## src/rtl/mult_unit.sv

```systemverilog
// Iterative radix-2 shift-add 32x32 multiplier owning the HI/LO registers.
// busy covers RUN and FIX; done pulses on the first IDLE cycle with a new product.
module mult_unit #(
    parameter int WIDTH = 32,
    parameter int CNTW  = 6
) (
    input  logic             clk,
    input  logic             reset_n,
    input  logic             start,
    input  logic             is_signed,
    input  logic [WIDTH-1:0] srca,
    input  logic [WIDTH-1:0] srcb,
    input  logic             mthi,
    input  logic             mtlo,
    input  logic [WIDTH-1:0] wdata,
    output logic             busy,
    output logic             done,
    output logic [WIDTH-1:0] hi,
    output logic [WIDTH-1:0] lo
);

    typedef enum logic [1:0] {
        IDLE = 2'd0,
        RUN  = 2'd1,
        FIX  = 2'd2
    } state_t;

    state_t               r_state;
    state_t               w_next;
    logic [CNTW-1:0]      r_cnt;
    logic [2*WIDTH-1:0]   r_acc;
    logic [WIDTH-1:0]     r_mcand;
    logic [WIDTH-1:0]     r_mplier;
    logic                 r_neg;
    logic [WIDTH-1:0]     r_hi;
    logic [WIDTH-1:0]     r_lo;
    logic                 r_done;

    logic                 w_accept;
    logic                 w_last;
    logic [WIDTH-1:0]     w_abs_a;
    logic [WIDTH-1:0]     w_abs_b;
    logic [2*WIDTH-1:0]   w_addend;
    logic [2*WIDTH-1:0]   w_prod;

    assign w_accept = (r_state == IDLE) && start;
    assign w_last   = (r_cnt == CNTW'(WIDTH - 1));

    // Magnitude of the most negative value wraps to 2^(WIDTH-1) as unsigned.
    assign w_abs_a  = (is_signed && srca[WIDTH-1]) ? (~srca + 1'b1) : srca;
    assign w_abs_b  = (is_signed && srcb[WIDTH-1]) ? (~srcb + 1'b1) : srcb;
    assign w_addend = {{WIDTH{1'b0}}, r_mcand} << r_cnt;
    assign w_prod   = r_neg ? (~r_acc + 1'b1) : r_acc;

    always_ff @(posedge clk or negedge reset_n) begin
        if (!reset_n) begin
            r_state <= IDLE;
        end else begin
            r_state <= w_next;
        end
    end

    always_comb begin
        w_next = r_state;
        unique case (r_state)
            IDLE: if (start) w_next = RUN;
            RUN:  if (w_last) w_next = FIX;
            FIX:  w_next = IDLE;
            default: w_next = IDLE;
        endcase
    end

    always_ff @(posedge clk or negedge reset_n) begin
        if (!reset_n) begin
            r_cnt    <= '0;
            r_acc    <= '0;
            r_mcand  <= '0;
            r_mplier <= '0;
            r_neg    <= 1'b0;
        end else if (w_accept) begin
            r_cnt    <= '0;
            r_acc    <= '0;
            r_mcand  <= w_abs_a;
            r_mplier <= w_abs_b;
            r_neg    <= is_signed & (srca[WIDTH-1] ^ srcb[WIDTH-1]);
        end else if (r_state == RUN) begin
            if (r_mplier[0]) begin
                r_acc <= r_acc + w_addend;
            end
            r_mplier <= r_mplier >> 1;
            r_cnt    <= r_cnt + 1'b1;
        end
    end

    // HI/LO change only on reset, the FIX edge, or an idle move-to.
    always_ff @(posedge clk or negedge reset_n) begin
        if (!reset_n) begin
            r_hi   <= '0;
            r_lo   <= '0;
            r_done <= 1'b0;
        end else begin
            r_done <= (r_state == FIX);
            if (r_state == FIX) begin
                r_hi <= w_prod[2*WIDTH-1:WIDTH];
                r_lo <= w_prod[WIDTH-1:0];
            end else if (r_state == IDLE && !start) begin
                if (mthi) r_hi <= wdata;
                if (mtlo) r_lo <= wdata;
            end
        end
    end

    assign busy = (r_state != IDLE);
    assign done = r_done;
    assign hi   = r_hi;
    assign lo   = r_lo;

endmodule

```

## config.mk

```make
export PLATFORM = ihp-sg13g2
export DESIGN_NAME = mult_unit
export DESIGN_NICKNAME = d
export VERILOG_FILES = /design/src/rtl/mult_unit.sv
export SDC_FILE = /design/constraint.sdc
export NUM_CORES = 1
export LEC_CHECK = 0
export ABC_AREA = 1
export BUFFER_PORTS_ARGS = -buffer_cell sg13g2_buf_1
export CAP_MARGIN = 20
export CORE_MARGIN = 20
export CORE_UTILIZATION = 40
export DETAILED_ROUTE_END_ITERATION = 7
export GPL_TIMING_DRIVEN = 0
export PLACE_DENSITY = 0.62
export RECOVER_POWER = 50
export SLEW_MARGIN = 30
export SYNTH_ARGS = -nofsm -noshare
export SYNTH_HDL_FRONTEND = slang
export SYNTH_SLANG_ARGS = --single-unit
export TNS_END_PERCENT = 20
```

## constraint.sdc

```tcl
create_clock -name clk -period 4.5 [get_ports clk]
set_clock_uncertainty 0.05 [all_clocks]
set_input_delay 0.9 -clock clk [delete_from_list [all_inputs] [get_ports clk]]
set_output_delay 0.9 -clock clk [all_outputs]
set_load 0.005 [all_outputs]
```

==> results.yml, run 1 <==
run_status:
  status: "complete, but fails checks"
  failed_checks: "setup timing"
setup_path:
  slowest_delay_ps: 200
  worstPathMaxFanout: 5
  reg2regPathDepth: 47
  cp-end-kind: "flip-flop"
  crit_required_ps: 4630
  critPathKind: "reg2reg"
  r2r_start: "r_acc[0]"
  worst_setup_path_start_kind: "flip-flop"
  cp_common_cell: "nor2_2"
  regToRegEndpoint: "hi[23]"
  reg2reg_slack_ps: -300
  crit_start: "r_acc[0]"
  cp_slowest_cell: "dfrbpq_2"
  crit_arrival_ps: 4930
floorplan:
  die-height_um: 311
  rows: 71
  taps: 0
  dieArea_mm2: 0.0969
  core_mm2: 0.0727
  initial_utilization_pct: 40.5
  ioPinCount: 168
  die_width_um: 311
global_route:
  grt-ovfl-total: 0
  antenna_found_initial: 0
  grt_use_total_pct: 10.4
  grt_max_degree: 9
  grt_pass1_wl_um: 119000
  grt_pass1_vias: 17700
clocking:
  path_clk_slew_ps: 30
  clk_latency_ps: 310
  cts_max_level: 2
  cts.sinks: 202
  cts_made_buffers: 31
  clk_path_buf_depth: 3
  cts_tree: "built"
  cts-root-buf: "buf_8"
  hold_buffers: 0
power:
  power-per-cell-area_mw_per_mm2: 376
  power_mw: 13.0
  peakVddDrop_v: 0.0135
  p_leak_nw: 2510
synthesis:
  syn_nets: 2640
  syn_area_mm2: 0.0295
  ys_ff_latch: 202
  avgSynthCellArea_um2: 11.6
  synth_cells: 2538
  yosysMostFrequentCell: "nand2_1"
  synth.top_cells.by_area: "dfrbpq_1 (34%), o21ai_1 (12%), nand2_1 (11%)"
  ys_seq_area_share_pct: 33.6
  synth_top_area_cell: "dfrbpq_1"
  synth_cell_types: 29
  synth_top_area_share_pct: 33.6
  ys_dominant_reg_cell: "dfrbpq_1"
  yosysWarnings: 1
  ys_top_cells_by_count: "nand2_1 (463), o21ai_1 (378), nor2_1 (268)"
min_path:
  hold-path-endpoint: "hi[8]"
  hold_path.class: "reg2reg"
  worstHoldPathCells: 2
  min-delay-start: "hi[8]"
placed_design:
  io_buffer_count: 166
  dp.cells: 2857
  gp_congestion: 0.531
  dp_slack_ps: -422
  hpwlAfterDp_um: 67000
routing:
  vias: 18700
  drt-total-wl_um: 81700
  ant_nets: 0
  via_per_inst: 6.17
  wl_per_cell_um: 26.9
  drtPass1Iterations: 4
  initialDrtViolationCount: 1049
  drt_drc_violations_left: 0
sta:
  fin_crit_ps: 4800
  final_hold_viol_count: 0
  setup_ws_ps: -303
  max_slew_margin_pct: 86.6
  drv_fanout: 0
  tightest_slew_ps: 337
  setup_viol: 8
  min_period_over_period_pct: 107
  slew_viol_final: 0
  rsz0062_at_grt: "yes"
  fmax_ghz: 0.208
finish:
  fin_util_pct: 47.7
  drive_gt1_share_pct: 6.52
  antenna_cells: 0
  layoutNonFillerInstCount: 3036
  final_nets: 3137
  syn_to_final_growth_pct: 17.7
flow_run:
  maxCapViolations: 0
## power breakdown
group	switching [mW]	internal (mW)
clock	0.549	1.01
sequential	0.277	3.68
combinational	4.85	2.67
## layout by cell type (no fill, tap or decap), types with 6 or more instances in the layout
cell	count
buf_1	586
nand2_1	416
o21ai_1	378
nor2_1	255
inv_1	252
a21oi_1	205
nand3_1	203
dfrbpq_1	198
nand2b_1	77
nand2_2	59
nor2b_1	54
xnor2_1	53
nand3b_1	44
nor3_1	29
buf_16	29
nor2_2	27
buf_2	24
mux2_1	17
and2_1	17
xor2_1	17
a22oi_1	11
inv_2	11
nor3_2	10
nand4_1	9
a21oi_2	9
buf_4	7
a21o_1	6
## metrics by stage
step | setup TNS [ps] | hold slack [ps] | area (µm²)
after global routing | -5480 | 268 | 34700
after floorplan | 0 | 228 | 29500
final | -1620 | 251 | 34700
after detailed placement | -4570 | 240 | 31800
after global placement | -318240 | 235 | 30700
after CTS | -558 | 248 | 33700
## flip-flops by register name, summed over array words and instances, names as in the netlist
signal    count
r_acc        64
hi           32
lo           32
r_mcand      32
r_mplier     32
r_cnt         6
r_state       2
done          1
r_neg         1
## metal layers
metal / share of wire, % / GRT usage [%] / wire length [µm]
Metal2: 46 / 23.8 / 37200
Metal3: 46 / 17.5 / 37800
Metal4: 8.2 / 0.974 / 6720
Metal5: 0.059 / 0 / 48
## logic make-up after synthesis
kind of cell	after synthesis	synth area share (%)
DFF	202	33.6
AOI/OAI and AO/OA	612	19.0
buffers and inverters	419	8.85
xor gates and xnor gates	70	3.45
and+or+nand+nor	1217	33.9
muxes	18	1.11
## worst max-delay path: cells and delay by family (launching register included)
| family | cells | cell delay, ps |
|---|---|---|
| DFF | 1 | 200 |
| AOI/OAI and AO/OA | 1 | 90 |
| and+or+nand+nor | 38 | 3800 |
| buffers and inverters | 8 | 540 |
## repair_timing
action,4_1_cts,5_1_grt
endpoints found under the setup margin,21,31
setup buffers,42,107
pin swaps,12,45
resized for setup,43,72
## how the worst max path moves through the flow
stage                            to  slack (ps)  cells after the start
after global placement        lo[9]       -1690                      1
after CTS                    hi[21]        -100                     47
final                        hi[23]        -300                     47
after global routing         hi[21]        -620                     46
after floorplan              hi[29]         540                     45
after detailed placement  r_acc[62]        -420                     50
## cell type report
class                   instances  area (µm²)
clock buffers                  34        1430
multi-input cells            1917       17300
repair buffers                467        3460
inverters                     266        1480
fillers                      4572       38000
plain buffers                 150        1110
flip-flops and latches        202        9900
Power figures use the tool's default switching activity.
==> inputs of run 2 (changes only) <==
--- a/config.mk
+++ b/config.mk
@@ -9,10 +9,10 @@
 export BUFFER_PORTS_ARGS = -buffer_cell sg13g2_buf_1
 export CAP_MARGIN = 20
 export CORE_MARGIN = 20
-export CORE_UTILIZATION = 40
+export CORE_UTILIZATION = 50
 export DETAILED_ROUTE_END_ITERATION = 7
 export GPL_TIMING_DRIVEN = 0
-export PLACE_DENSITY = 0.62
+export PLACE_DENSITY = 0.74
 export RECOVER_POWER = 50
 export SLEW_MARGIN = 30
 export SYNTH_ARGS = -nofsm -noshare
==> constraint.sdc (replaced) <==
create_clock -name clk -period 6.2 [get_ports clk]
set_clock_uncertainty 0.05 [all_clocks]
set_input_delay 1.24 -clock clk [delete_from_list [all_inputs] [get_ports clk]]
set_output_delay 1.24 -clock clk [all_outputs]
set_load 0.005 [all_outputs]
==> run 2 against run 1 <==
The run now ends clean. Final cell count fell by 4.8%. Sequential power fell by 28%. Via count fell by 2.2%. Setup slack improved by 1500 ps. Register-to-register slack improved by 1500 ps. Flip-flop and latch count did not move. Critical path depth fell by 2. Wire length fell by 6.7%. Combinational power fell by 35%. Power fell by 32%.
==> results.yml, run 2 (synthesis gave the netlist of run 1 again) <==
setup_path:
  worst_setup_path_start_kind: "flip-flop"
  worstPathMaxFanout: 8
  slowest_delay_ps: 230
  crit_required_ps: 6340
  cp_common_cell: "nand2_1"
  cp-end-kind: "flip-flop"
  r2r_start: "r_cnt[2]"
  reg2regPathDepth: 45
  cp_slowest_cell: "o21ai_1"
  regToRegEndpoint: "r_acc[61]"
  reg2reg_slack_ps: 1220
  crit_start: "r_cnt[2]"
  critPathKind: "reg2reg"
  crit_arrival_ps: 5130
min_path:
  worstHoldPathCells: 2
  hold-path-endpoint: "r_mplier[29]"
  hold_path.class: "reg2reg"
  min-delay-start: "r_mplier[29]"
finish:
  final_common_cell: "nand2_1"
  postLayoutCellArea_mm2: 0.0332
  largest_register_ffs: 64
  syn_to_final_growth_pct: 12.7
  largest_register: "r_acc"
  final_cell_mix: "nand2_1 (463), buf_1 (462), o21ai_1 (378)"
  antenna_cells: 0
  drive_gt1_share_pct: 2.91
  fillCellCount: 3387
  seqCellArea_mm2: 0.00990
  final_nets: 2990
  multi_input_area_mm2: 0.0170
clocking:
  cts_max_level: 2
  clk_latency_ps: 320
  hold_buffers: 0
  cts.sinks: 202
  cts_resized: 0
  path_clk_slew_ps: 30
  cts-root-buf: "buf_8"
  clk_path_buf_depth: 3
  cts_setup_buffers: 0
  cts_made_buffers: 31
  cts_tree: "built"
power:
  power-per-cell-area_mw_per_mm2: 269
  p_leak_nw: 1670
  power_mw: 8.91
  peakVddDrop_v: 0.00767
routing:
  vias: 18300
  initialDrtViolationCount: 1380
  wl_per_cell_um: 26.4
  ant_nets: 0
  drtPass1Iterations: 4
  drt_drc_violations_left: 0
  drt-total-wl_um: 76300
  via_per_inst: 6.34
floorplan:
  dieArea_mm2: 0.0799
  taps: 0
  rows: 63
  initial_utilization_pct: 51.0
  die_width_um: 283
  ioPinCount: 168
  die-height_um: 283
  core_mm2: 0.0577
global_route:
  grt_use_total_pct: 12.2
  top_usage_layer: "Metal2"
  grt_max_degree: 11
  grt_pass1_wl_um: 116000
  antenna_found_initial: 0
  gr-usage-metal2_pct: 28.7
  metal3_usage_pct: 19.7
  grt_pass1_vias: 17400
  grt-ovfl-total: 0
  use_metal4_pct: 1.43
sta:
  setup_viol: 0
  fin_setup_tns_ps: 0
  fin_crit_ps: 4980
  slew_viol_final: 0
  setup_ws_ps: 1220
  fmax_ghz: 0.201
  whs_ps: 251
  rsz0062_at_grt: "no"
  max_slew_margin_pct: 84.9
  min_period_over_period_pct: 80.4
  final_hold_viol_count: 0
  tightest_slew_ps: 380
  drv_fanout: 0
placed_design:
  placed_area_mm2: 0.0317
  io_buffer_count: 166
  hpwlAfterDp_um: 64200
  gp_congestion: 0.576
  dp_slack_ps: 1330
run_status:
  status: "completed"
flow_run:
  maxCapViolations: 0
==> run 2: worst max-delay path: cells and delay by family, from the launching register on <==
family	cells	cell delay [ps]
AOI/OAI and AO/OA	3	410
buffers and inverters	14	1810
DFF	1	170
and+or+nand+nor	28	2410
==> run 2: worst max-delay path by stage <==
stage                     slack [ps]        end
after floorplan                 2240     hi[29]
after global placement          -210      lo[8]
after detailed placement        1330  r_acc[61]
after CTS                       1300  r_acc[61]
after global routing             640  r_acc[61]
final                           1220  r_acc[61]
==> run 2: layout make-up <==
type | instances | area share (%)
multi-input cells | 1917 | 51.1
flip-flops and latches | 202 | 29.8
repair buffers | 317 | 6.93
inverters | 266 | 4.43
clock buffers | 34 | 4.32
plain buffers | 153 | 3.41
==> run 2: power by group <==
group	internal (mW)	total (mW)	switching [mW]
Sequential	2.67	2.86	0.195
Combinational	1.64	4.91	3.27
Clock	0.734	1.14	0.406
Total	5.04	8.91	3.87
==> run 2: per-stage QoR <==
step,std cells,utilization (%)
2_1_floorplan,2538,-
3_3_place_gp,2704,53.1
3_5_place_dp,2854,55.0
4_1_cts,2888,57.5
5_1_grt,2889,57.5
6_report,2889,57.5
==> run 2: per-layer routing <==
layer	routed length, µm	vias to the layer above
Metal1	-	9136
Metal2	34700	8339
Metal3	34600	829
Metal4	6940	12
Metal5	46	-
==> inputs of run 3 (changes only) <==
==> constraint.sdc (replaced) <==
create_clock -name clk -period 4.9 [get_ports clk]
set_clock_uncertainty 0.05 [all_clocks]
set_input_delay 0.98 -clock clk [delete_from_list [all_inputs] [get_ports clk]]
set_output_delay 0.98 -clock clk [all_outputs]
set_load 0.005 [all_outputs]
==> run 3 against run 2 <==
Sequential power grew 27%. Setup slack worse by 1200 ps. Highest routed layer unchanged. Core utilization is 1.6 points higher. Largest power group unchanged. Largest cell class unchanged.
==> results.yml, run 3 (synthesis gave the netlist of run 1 again) <==
run_status:
  status: "completed"
finish:
  multi_input_area_mm2: 0.0171
  final_common_cell: "buf_1"
  fin_util_pct: 59.1
  layoutNonFillerInstCount: 2984
  syn_to_final_growth_pct: 15.8
  final_nets: 3085
  antenna_cells: 0
  postLayoutCellArea_mm2: 0.0341
  fillCellCount: 3316
  seqCellArea_mm2: 0.00990
  largest_register: "r_acc"
  largest_register_ffs: 64
  drive_gt1_share_pct: 5.13
  final_cell_mix: "buf_1 (538), nand2_1 (438), o21ai_1 (378)"
global_route:
  grt-ovfl-total: 0
  antenna_found_initial: 0
  grt_pass1_wl_um: 116000
  top_usage_layer: "Metal2"
  gr-usage-metal2_pct: 28.7
  use_metal4_pct: 1.43
  grt_use_total_pct: 12.2
  grt_max_degree: 11
  metal3_usage_pct: 19.7
  grt_pass1_vias: 17400
sta:
  setup_ws_ps: 62.9
  max_slew_margin_pct: 84.1
  fin_crit_ps: 4840
  setup_viol: 0
  fin_setup_tns_ps: 0
  drv_fanout: 0
  slew_viol_final: 0
  rsz0062_at_grt: "yes"
  whs_ps: 250
  fmax_ghz: 0.207
  final_hold_viol_count: 0
  min_period_over_period_pct: 98.7
  tightest_slew_ps: 398
floorplan:
  core_mm2: 0.0577
  taps: 0
  rows: 63
  ioPinCount: 168
  initial_utilization_pct: 51.0
  dieArea_mm2: 0.0799
  die_width_um: 283
  die-height_um: 283
clocking:
  path_clk_slew_ps: 30
  cts_made_buffers: 31
  cts_max_level: 2
  cts_tree: "built"
  cts.sinks: 202
  hold_buffers: 0
  cts-root-buf: "buf_8"
  clk_latency_ps: 320
  clk_path_buf_depth: 3
setup_path:
  reg2reg_slack_ps: 60
  critPathKind: "reg2reg"
  slowest_delay_ps: 230
  worstPathMaxFanout: 4
  cp_slowest_cell: "nand3_1"
  crit_required_ps: 5040
  worst_setup_path_start_kind: "flip-flop"
  cp_common_cell: "nor2_2"
  cp-end-kind: "flip-flop"
  crit_arrival_ps: 4980
routing:
  via_per_inst: 6.35
  drt_drc_violations_left: 0
  initialDrtViolationCount: 1387
  ant_nets: 0
  drt-total-wl_um: 78900
  vias: 18900
  drtPass1Iterations: 5
  wl_per_cell_um: 26.4
placed_design:
  gp_congestion: 0.576
  hpwlAfterDp_um: 64200
  io_buffer_count: 166
  dp.cells: 2854
  placed_area_mm2: 0.0317
  dp_slack_ps: 28.3
power:
  power-per-cell-area_mw_per_mm2: 337
  power_mw: 11.5
  peakVddDrop_v: 0.0286
  p_leak_nw: 1630
flow_run:
  maxCapViolations: 0
min_path:
  hold_path.class: "reg2reg"
[run 3: final cells by class]
| type | instances | share of cell area (%) |
|---|---|---|
| plain buffers | 151 | 3.27 |
| flip-flops and latches | 202 | 29.0 |
| multi-input cells | 1917 | 50.3 |
| clock buffers | 34 | 4.20 |
| repair buffers | 414 | 8.91 |
| inverters | 266 | 4.33 |
[run 3: worst paths after layout]
kind	end	cells after the start	from
min in group asynchronous	r_acc[30]	2	reset_n
max in group asynchronous	r_acc[61]	5	reset_n
max reg2reg	hi[29]	46	r_acc[0]
min reg2reg	r_mplier[1]	2	r_mplier[1]
max	hi[29]	46	r_acc[0]
min	r_mplier[1]	2	r_mplier[1]
[run 3: repair_timing]
action	in CTS	in global routing
setup buffers	1	96
setup endpoints to repair	1	24
resized for setup	0	63
pin swaps	1	32
[run 3: critical path, delay by kind of cell (launching register included)]
family,cells,cell delay (ps)
buf+inv,8,560
flops,1,200
compound gates,1,110
simple gates,37,3780
[run 3: metal layers]
metal   up-vias  wire length, µm
Metal4       24             8350
Metal2     8610            35100
Metal5        -               66
Metal3      981            35300
Metal1     9324                -
[run 3: power by group]
| group | switching (mW) | internal, mW | total [mW] |
|---|---|---|---|
| Combinational | 4.25 | 2.19 | 6.43 |
| Clock | 0.514 | 0.929 | 1.44 |
| Sequential | 0.254 | 3.37 | 3.63 |
